### src/rtl/zigzag_block_sequencer.sv
// Zigzag block sequencer: fills the 64-entry zigzag buffer from a raster-order
// sample stream, launches the reorder, captures the 64 reordered coefficients
// and streams them out one per beat with index and last flag.
module zigzag_block_sequencer #(
  parameter int DATA_WIDTH = 8,
  parameter int ZZ_LATENCY = 1
) (
  input  logic                       clock,
  input  logic                       reset_n,
  input  logic                       abort,
  input  logic                       in_valid,
  output logic                       in_ready,
  input  logic [DATA_WIDTH-1:0]      in_data,
  output logic                       buf_wr_en,
  output logic [7:0]                 buf_wr_addr,
  output logic [DATA_WIDTH-1:0]      buf_wr_data,
  output logic                       zz_enable,
  input  logic [64*DATA_WIDTH-1:0]   zz_data,
  output logic                       out_valid,
  input  logic                       out_ready,
  output logic [DATA_WIDTH-1:0]      out_data,
  output logic [5:0]                 out_index,
  output logic                       out_last,
  output logic                       busy,
  output logic [15:0]                block_count
);

  typedef enum logic [1:0] {
    S_FILL  = 2'd0,
    S_KICK  = 2'd1,
    S_WAIT  = 2'd2,
    S_DRAIN = 2'd3
  } state_t;

  // The wait counter is preloaded so that the capture happens in the cycle it reaches zero.
  localparam logic [3:0] LAT_INIT = 4'(ZZ_LATENCY - 1);

  state_t                state_q, state_d;
  logic [5:0]            fill_cnt_q, fill_cnt_d;
  logic [3:0]            lat_cnt_q, lat_cnt_d;
  logic [5:0]            drain_idx_q, drain_idx_d;
  logic                  out_valid_q, out_valid_d;
  logic [DATA_WIDTH-1:0] out_data_q, out_data_d;
  logic                  out_last_q, out_last_d;
  logic [15:0]           block_count_q, block_count_d;
  logic [DATA_WIDTH-1:0] cap_q [64];
  logic [DATA_WIDTH-1:0] cap_d [64];

  logic                  in_fire;
  logic                  out_fire;
  logic                  capture;
  logic [5:0]            next_idx;

  // Next-state, datapath updates and combinational handshake outputs.
  always_comb begin
    state_d       = state_q;
    fill_cnt_d    = fill_cnt_q;
    lat_cnt_d     = lat_cnt_q;
    drain_idx_d   = drain_idx_q;
    out_valid_d   = out_valid_q;
    out_data_d    = out_data_q;
    out_last_d    = out_last_q;
    block_count_d = block_count_q;
    cap_d         = cap_q;
    capture       = 1'b0;
    next_idx      = drain_idx_q + 6'd1;

    in_ready    = (state_q == S_FILL);
    busy        = (state_q != S_FILL);
    zz_enable   = (state_q == S_KICK);
    in_fire     = in_valid & in_ready;
    out_fire    = out_valid_q & out_ready;
    buf_wr_en   = in_fire & ~abort;
    buf_wr_addr = {2'b00, fill_cnt_q};
    buf_wr_data = in_data;

    case (state_q)
      S_FILL: begin
        if (in_fire) begin
          fill_cnt_d = fill_cnt_q + 6'd1;
          if (fill_cnt_q == 6'd63) begin
            state_d = S_KICK;
          end
        end
      end
      S_KICK: begin
        state_d   = S_WAIT;
        lat_cnt_d = LAT_INIT;
      end
      S_WAIT: begin
        if (lat_cnt_q == 4'd0) begin
          capture     = 1'b1;
          state_d     = S_DRAIN;
          drain_idx_d = 6'd0;
          out_valid_d = 1'b1;
          out_data_d  = zz_data[64*DATA_WIDTH-1 -: DATA_WIDTH];
          out_last_d  = 1'b0;
        end else begin
          lat_cnt_d = lat_cnt_q - 4'd1;
        end
      end
      S_DRAIN: begin
        if (out_fire) begin
          if (drain_idx_q == 6'd63) begin
            state_d       = S_FILL;
            drain_idx_d   = 6'd0;
            out_valid_d   = 1'b0;
            out_data_d    = '0;
            out_last_d    = 1'b0;
            block_count_d = block_count_q + 16'd1;
          end else begin
            drain_idx_d = next_idx;
            out_data_d  = cap_q[next_idx];
            out_last_d  = (next_idx == 6'd63);
          end
        end
      end
      default: begin
        state_d = S_FILL;
      end
    endcase

    if (abort) begin
      state_d       = S_FILL;
      fill_cnt_d    = 6'd0;
      lat_cnt_d     = 4'd0;
      drain_idx_d   = 6'd0;
      out_valid_d   = 1'b0;
      out_data_d    = '0;
      out_last_d    = 1'b0;
      block_count_d = block_count_q;
      capture       = 1'b0;
    end

    if (capture) begin
      for (int k = 0; k < 64; k++) begin
        cap_d[k] = zz_data[64*DATA_WIDTH-1-k*DATA_WIDTH -: DATA_WIDTH];
      end
    end
  end

  // State and datapath registers with asynchronous active-low clear.
  always_ff @(posedge clock or negedge reset_n) begin
    if (!reset_n) begin
      state_q       <= S_FILL;
      fill_cnt_q    <= 6'd0;
      lat_cnt_q     <= 4'd0;
      drain_idx_q   <= 6'd0;
      out_valid_q   <= 1'b0;
      out_data_q    <= '0;
      out_last_q    <= 1'b0;
      block_count_q <= 16'd0;
      for (int k = 0; k < 64; k++) begin
        cap_q[k] <= '0;
      end
    end else begin
      state_q       <= state_d;
      fill_cnt_q    <= fill_cnt_d;
      lat_cnt_q     <= lat_cnt_d;
      drain_idx_q   <= drain_idx_d;
      out_valid_q   <= out_valid_d;
      out_data_q    <= out_data_d;
      out_last_q    <= out_last_d;
      block_count_q <= block_count_d;
      cap_q         <= cap_d;
    end
  end

  assign out_valid   = out_valid_q;
  assign out_data    = out_data_q;
  assign out_index   = drain_idx_q;
  assign out_last    = out_last_q;
  assign block_count = block_count_q;

endmodule

### config.mk
export PLATFORM = asap7
export DESIGN_NAME = zigzag_block_sequencer
export DESIGN_NICKNAME = d
export VERILOG_FILES = /design/src/rtl/zigzag_block_sequencer.sv
export SDC_FILE = /design/constraint.sdc
export NUM_CORES = 1
export LEC_CHECK = 0
export ABC_CLOCK_PERIOD_IN_PS = 260
export BUFFER_PORTS_ARGS = -buffer_cell BUFx3_ASAP7_75t_R
export CORE_MARGIN = 2
export CORE_UTILIZATION = 53
export CORNER = BC
export CTS_BUF_LIST = BUFx8_ASAP7_75t_R
export DETAILED_ROUTE_END_ITERATION = 7
export PLACE_DENSITY_LB_ADDON = 0.25
export REMOVE_ABC_BUFFERS = 1
export SYNTH_ARGS = -nofsm -noshare
export SYNTH_HDL_FRONTEND = slang
export SYNTH_SLANG_ARGS = --single-unit
### constraint.sdc
# times in ps, capacitances in fF
create_clock -name clock -period 260 [get_ports clock]
set_input_delay 0 -clock clock [delete_from_list [all_inputs] [get_ports clock]]
set_output_delay 0 -clock clock [all_outputs]
set_load 2 [all_outputs]
==> results of run 1 <==
power by group through the flow:
stage	combinational (mW)	sequential, mW	clock, mW
finish	4.35	5.14	2.69
global route	4.42	5.15	2.74
CTS	3.57	5.01	2.60
detailed placement	2.93	5.07	0
global placement	2.90	5.06	0
floorplan	2.84	4.96	0
through the flow:
step           worst slack [ps]  instances  utilization  setup TNS, ps  instance area, um2
6_report                  -27.5       6105        0.855           -851                 654
5_1_grt                   -33.3       6105        0.855           -845                 654
4_1_cts                   -1.84       5056        0.750          -5.36                 573
3_5_place_dp              -6.31       4093        0.647          -21.5                 495
3_3_place_gp              -1.55       4093        0.647          -3.79                 495
2_1_floorplan             -2097       3103            -       -1090550                 418
cell type report:
class	instances	area (um2)
Sequential cell	556	211
Timing Repair Buffer	2633	211
Multi-Input combinational cell	1837	178
Fill cell	2160	111
Tie cell	558	24.4
Clock buffer	80	14.0
Tap cell	256	7.46
Inverter	153	7.04
Clock inverter	32	1.65
critical path, cell delays in order (launching register included):
cell and delay [ps]:
DFFASRHQNx1 45, AND4x2 36, AND3x4 32, BUFx24 28, AO21x1 31, BUFx2 15
registers in the layout (all words and copies together) (netlist names):
register,flops
fill_cnt_q,6
out_last,1
state_q,2
out_data,8
cap_q,512
block_count,16
lat_cnt_q,4
out_valid,1
out_index,6
final timing paths:
| kind | startpoint | to | slack, ps | depth (start not counted) |
|---|---|---|---|---|
| max | lat_cnt_q[3] | cap_q[179] | -28 | 5 |
| min | zz_data[489] | cap_q[489] | -32 | 4 |
| max reg2reg | lat_cnt_q[3] | cap_q[179] | -28 | 5 |
| min reg2reg | lat_cnt_q[3] | lat_cnt_q[3] | 41 | 1 |
| max in group asynchronous | reset_n | cap_q[260] | 118 | 9 |
| min in group asynchronous | reset_n | cap_q[42] | 15 | 6 |
layer usage:
| metal | up-vias | GRT usage | wire, um | part of all wire |
|---|---|---|---|---|
| M7 | - | 0 | 4 | 0.00022 |
| M6 | 2 | 0.000603 | 20 | 0.0011 |
| M5 | 33 | 0.0587 | 1440 | 0.079 |
| M4 | 1213 | 0.0656 | 3600 | 0.20 |
| M3 | 7109 | 0.305 | 8920 | 0.49 |
| M2 | 23400 | 0.344 | 4270 | 0.23 |
| M1 | 15000 | - | - | - |
cell families after synthesis:
group | share of synthesized area
compound gates | 0.233
xor+xnor | 0.00746
buf+inv | 0.0572
flops | 0.513
other cells | 0.000213
simple gates | 0.189
what timing repair did:
action                     in CTS  in global routing
pin swaps                       4                 28
hold endpoints to repair      815                543
hold buffers                  845               1020
setup endpoints to repair       9                 61
cloned                          0                  4
setup buffers                   6                 24
placed cells by master, fill, tap and decap left out, drive strengths merged, types with 9 or more instances in the layout:
cell type / instances
BUF: 2713
AO21: 651
DFFASRHQN: 556
TIEHI: 556
NOR2: 423
AND2: 208
INV: 184
NAND2: 106
OA211: 96
OR3: 60
AND3: 35
OA222: 34
AO221: 27
AO32: 25
OAI21: 21
XNOR2: 20
OR4: 19
OAI22: 19
OA21: 16
AOI21: 15
OR2: 9
AO22: 9
==> impl_metrics.toml, run 1 <==
[run_status]
status = "finished with violations"
violations = "hold timing, setup timing"

[synthesis]
synth_area_um2 = 410
async_flop_share = 1.00
synth_top_area_cell = "DFFASRHQNx1"
avgSynthCellArea_um2 = 0.148
syn_inst = 2776
synth_flop_cell = "DFFASRHQNx1"
yosysTopAreaCellShare = 0.513
synth_area_leaders = "DFFASRHQNx1 (51%), AO21x1 (14%), NOR2x1 (9.0%), AND2x2 (4.4%), BUFx2 (4.0%)"
ys_seq_area_frac = 0.513
yosys_warnings = 1
ys_ff_latch = 556
synth.distinct_cells = 39
synthTopCellsByCount = "AO21x1 (651), DFFASRHQNx1 (556), NOR2x1 (423)"
synth.most_common_cell = "AO21x1"

[worst_setup_path]
end_kind = "flop"
cp.arrival_ps = 345
cp-start-kind = "flop"
cp.required_ps = 317
critical_path_class = "reg2reg"
crit_path_max_fanout = 99

[pwr]
pwr-share-seq = 0.422
leakage_nw = 376
pwr-share-comb = 0.357
switching_share = 0.313
p_int_mw = 8.37
irDropWorstVdd_v = 0.00880
total_power_mw = 12.2
switchingPower_mw = 3.81
p_clk_frac = 0.221
p_per_area_nw_per_um2 = 18600

[clock_tree]
clkTransAtPathRegs_ps = 13
clockBufferDepth = 3
cts_buffers = 67
cts.htree.levels = 3
cts_sinks = 556
insertion_delay_ps = 73
cts_tree = "built"
cts_root_buf = "BUFx8"

[global_route]
grt_max_degree = 120
grt_pass1_vias = 33300
grt_pass1_wl_mm = 19.7
grtUsageTotal = 0.156
grt-ovfl-total = 0

[placement]
port_buffers = 558
hpwlAfterDp_mm = 9.19
gp_congestion = 0.592

[final_layout]
layout.nets = 6331
layout-drive-gt1-share = 0.537
antenna_cells = 0
area_growth_pct = 59.3

[detailed_routing]
wire_per_inst_um = 2.99
first_pass_iters = 6
wirelength_mm = 18.3
ant_nets = 0
viasPerCell = 7.65
dr.first_iter.drc_count = 1687
vias = 46700
drc = 0

[sta]
max_freq_ghz = 3.48
finalHoldViolations = 338
worst_pin_slew_ps = 257
period_share = 1.11
finalSetupViolCount = 77
grt_setup_unrepaired = "true"
max_slew_margin = 0.196
whs_ps = -32.2
min_period_ps = 288
finalWorstSetupSlack_ps = -27.5
skew_ps = 7.72
finalMaxSlewViolations = 0

[die]
start_util = 0.537
die_x_um = 31.8
boundaryPins = 577
core.rowCount = 102
core_area_um2 = 764
die_area_um2 = 1010
fp.dieH_um = 31.8

[min_path]
worstHoldPathType = "in2reg"

[run]
drv_cap = 0
Note: power is estimated with default switching activity, not from simulation.
==> inputs of run 2 (changes only) <==
- BUFFER_PORTS_ARGS: -buffer_cell BUFx3_ASAP7_75t_R -> not set
- CORE_UTILIZATION: 53 -> 59
- DONT_BUFFER_PORTS: not set -> 1
==> impl_metrics.toml, run 2 (synthesis gave the netlist of run 1 again) <==
[final_layout]
largest_register_ffs = 512
area_growth_pct = 41.6
layout-drive-gt1-share = 0.459
final-seq-area_um2 = 211
layout.nets = 5503
instances_no_fill = 5258
top_register = "cap_q"
fillers = 2099
multiInputGateArea_um2 = 176
layout_common_cells = "BUFx2 (1606), AO21x1 (651), DFFASRHQNx1 (556), TIEHIx1 (556), NOR2x1 (423)"
antenna_cells = 0
layout_commonest_cell = "BUFx2"

[clock_tree]
cts_buffers = 66
clockBufferDepth = 3
cts_tree = "built"
cts_root_buf = "BUFx8"
cts_sinks = 556
clkTransAtPathRegs_ps = 13
insertion_delay_ps = 72
cts.htree.levels = 3

[sta]
finalWorstSetupSlack_ps = -20.0
max_slew_margin = 0.333
finalSetupViolCount = 23
grt_setup_unrepaired = "true"
worst_pin_slew_ps = 213
max_freq_ghz = 3.57
skew_ps = 6.23
min_period_ps = 280
finalMaxSlewViolations = 0
whs_ps = -46.3
finalHoldViolations = 502
period_share = 1.08

[global_route]
grt-ovfl-total = 0
grt_max_degree = 80
grt_pass1_vias = 31200
grtUsageTotal = 0.162
grt_pass1_wl_mm = 18.9

[run_status]
violations = "hold timing, setup timing"
status = "finished with violations"

[placement]
dp_cells = 3529
gp_congestion = 0.626
hpwlAfterDp_mm = 8.90
port_buffers = 0

[detailed_routing]
wire_per_inst_um = 3.10
drc = 0
dr.first_iter.drc_count = 1638
vias = 41400
ant_nets = 0
first_pass_iters = 6
wirelength_mm = 16.3
viasPerCell = 7.88

[die]
core_area_um2 = 689
die_x_um = 30.4
start_util = 0.596
fp.dieH_um = 30.4
die_area_um2 = 923
boundaryPins = 577
core.rowCount = 97

[worst_setup_path]
critical_path_class = "reg2reg"
cp.required_ps = 325
cp.arrival_ps = 345
cp-start-kind = "flop"
end_kind = "flop"
crit_path_max_fanout = 35

[pwr]
leakage_nw = 318
p_per_area_nw_per_um2 = 19600
irDropWorstVdd_v = 0.00901
total_power_mw = 11.4

[run]
drv_cap = 0

[min_path]
worstHoldPathType = "in2reg"
==> run 2: layout make-up <==
cell class | instances | share of cell area
tie | 558 | 0.0420
clock buffer | 80 | 0.0241
multi-input combinational | 1836 | 0.303
inverter | 153 | 0.0117
sequential | 556 | 0.363
clock inverter | 25 | 0.00241
tap | 243 | 0.0122
timing repair buffer | 1807 | 0.242
==> run 2: per-layer routing <==
| layer | vias to the layer above | routed length [um] | GRT usage | part of all wire |
|---|---|---|---|---|
| M7 | - | 24 | 0.000839 | 0.0015 |
| M6 | 10 | 15 | 0.000651 | 0.00092 |
| M1 | 13300 | - | - | - |
| M2 | 21000 | 3840 | 0.347 | 0.24 |
| M4 | 1039 | 3050 | 0.0712 | 0.19 |
| M3 | 6099 | 8080 | 0.319 | 0.50 |
| M5 | 36 | 1300 | 0.0615 | 0.080 |
==> run 2: final timing paths <==
path	startpoint	endpoint	slack (ps)	cells past startpoint
max reg2reg	out_index[1]	out_data[1]	-20	9
max	out_index[1]	out_data[1]	-20	9
min in group asynchronous	reset_n	cap_q[494]	2	5
min	zz_data[459]	cap_q[459]	-46	3
max in group asynchronous	reset_n	cap_q[185]	103	7
min reg2reg	out_last	out_last	41	1
==> run 2: report_power, final <==
group	internal, mW	switching [mW]	leakage [nW]
clock network	1.41	1.25	12.9
registers	4.30	0.802	66.6
logic	2.15	1.49	239
total	7.87	3.54	318
==> run 2: timing repair <==
item / CTS / global route
pin swaps: 9 / 5
endpoints found under the setup margin: 17 / 21
hold buffers: 729 / 878
setup buffers: 9 / 8
hold endpoints to repair: 1073 / 510
==> run 2: metrics by stage <==
step	instance area, um2	util	worst slack, ps	TNS, ps	hold WS [ps]
4_1_cts	516	0.750	-8.42	-41.1	-62.4
5_1_grt	581	0.844	-18.0	-213	-48.5
3_3_place_gp	446	0.648	-7.91	-41.8	0.0735
3_5_place_dp	446	0.648	-11.0	-88.3	0.0735
6_report	581	0.844	-20.0	-167	-46.3
2_1_floorplan	418	-	-2097	-1090550	-16.9
==> run 2: critical path, stage by stage, from the launching register on <==
cell         delay [ps]
DFFASRHQNx1          51
BUFx6f               23
BUFx6f               30
NAND2x1               8
OA211x2              26
OR3x1                20
OA211x2              26
OR3x1                24
AND4x1               14
OR3x1                20
==> inputs of run 3 (changes only) <==
- CORE_UTILIZATION: 59 -> 31
==> impl_metrics.toml, run 3 (synthesis gave the netlist of run 1 again) <==
[final_layout]
layout.nets = 5573
layout_common_cells = "BUFx2 (1656), AO21x1 (651), DFFASRHQNx1 (556), TIEHIx1 (556), NOR2x1 (422)"
layout-drive-gt1-share = 0.467
antenna_cells = 0
fillers = 6372
instances_no_fill = 5432
largest_register_ffs = 512
area_growth_pct = 44.8
layout_commonest_cell = "BUFx2"
top_register = "cap_q"

[detailed_routing]
first_pass_iters = 4
viasPerCell = 6.92
ant_nets = 0
routed-wl-m4_mm = 1.65
dr.first_iter.drc_count = 1027
wl_m2_mm = 5.32
wire_per_inst_um = 2.77
wirelength_mm = 15.0
m3_length_mm = 7.13
maxUsedRoutingLayer = "M6"
drc = 0
vias = 37600

[global_route]
grt-ovfl-total = 0
grt_max_degree = 165
grt_pass1_vias = 29500
grt_pass1_wl_mm = 19.7
grtUsageTotal = 0.101

[worst_setup_path]
critical_path_class = "reg2reg"
cp-start-kind = "flop"
cp.required_ps = 325
end_kind = "flop"
cp.arrival_ps = 336
crit_path_max_fanout = 8

[die]
core_area_um2 = 1310
start_util = 0.313
die_x_um = 40.4
fp.dieH_um = 40.4
core.rowCount = 134
boundaryPins = 577
die_area_um2 = 1630

[placement]
dp_cells = 3622
gp_congestion = 0.586
port_buffers = 0
hpwlAfterDp_mm = 10.4
pre_cts_ws_ps = -8.30

[pwr]
irDropWorstVdd_v = 0.00590
leakage_nw = 328
switching_share = 0.291
p_clk_frac = 0.250
p_int_mw = 8.08
pwr-share-comb = 0.309
pwr-share-seq = 0.441
p_per_area_nw_per_um2 = 19200
switchingPower_mw = 3.32

[sta]
max_slew_margin = -0.194
period_share = 1.04
finalMaxSlewViolations = 46
min_period_ps = 270
finalHoldViolations = 595
grt_setup_unrepaired = "true"
whs_ps = -47.5
max_freq_ghz = 3.70
worst_pin_slew_ps = 382
fin_tns_setup_ps = -76.8
skew_ps = 7.08
finalSetupViolCount = 11
finalWorstSetupSlack_ps = -10.5

[clock_tree]
cts_root_buf = "BUFx8"
cts_sinks = 556
clockBufferDepth = 3
cts.htree.levels = 3
insertion_delay_ps = 75
cts_buffers = 72
cts_tree = "built"
clkTransAtPathRegs_ps = 12

[run_status]
status = "finished with violations"
violations = "hold timing, slew limit, setup timing"

[run]
drv_cap = 0

[min_path]
worstHoldPathType = "in2reg"
-- run 3: critical path, cell delays in order (launching register included) --
cell and delay [ps]:
DFFASRHQNx1 46, BUFx3 20, BUFx6f 15, OR3x1 28
AND2x4 22, BUFx6f 16, OR3x1 23, OA211x2 27
OR3x1 24, AND4x1 14, OR3x1 20
-- run 3: cell type report --
cell class,count,area (um2),share of cell area
inverters,153,6.78,0.0114
tie cells,558,24.4,0.0411
flip-flops and latches,556,211,0.355
multi-input cells,1836,177,0.297
clock buffers,89,15.6,0.0262
well taps,336,9.80,0.0165
repair buffers,1871,149,0.250
clock inverters,33,1.87,0.00314
-- run 3: path summary, 6_finish.rpt --
path / from / to / slack, ps / depth (start not counted)
max: out_index[1] / out_data[1] / -10 / 10
min: zz_data[159] / cap_q[159] / -48 / 3
max reg2reg: out_index[1] / out_data[1] / -10 / 10
min reg2reg: out_last / out_last / 40 / 1
max in group asynchronous: reset_n / cap_q[140] / 19 / 9
min in group asynchronous: reset_n / fill_cnt_q[4] / -19 / 5
-- run 3: repair_timing --
| action | in CTS | in global routing |
|---|---|---|
| hold buffers | 752 | 907 |
| pin swaps | 14 | 9 |
| gates cloned | 0 | 5 |
| endpoints found under the setup margin | 13 | 127 |
| setup buffers | 13 | 9 |
| endpoints found under the hold margin | 901 | 639 |
-- run 3: power groups by stage --
| stage | Clock [mW] | Combinational, mW | Sequential [mW] |
|---|---|---|---|
| after floorplan | 0 | 2.84 | 4.96 |
| after detailed placement | 0 | 2.66 | 5.07 |
| final | 2.85 | 3.52 | 5.03 |
| after global placement | 0 | 2.65 | 5.07 |
| after global routing | 2.99 | 3.67 | 5.07 |
| after CTS | 2.87 | 3.02 | 5.01 |
-- run 3: per-layer routing --
layer  vias up  global-route usage
M1       13400                   -
M2       20800               0.222
M3        2771               0.191
M4         581              0.0369
M5          10              0.0471
M6           0            0.000374
M7           -                   0
-- run 3: metrics by stage --
stage	instance area [um2]	power [mW]	hold WS (ps)	utilization
final	594	11.4	-47.5	0.453
after global routing	594	11.7	-54.2	0.453
after CTS	524	10.9	-71.8	0.399
after detailed placement	449	7.73	-0.977	0.342
after global placement	449	7.72	-0.725	0.342
after floorplan	418	7.81	-16.9	-
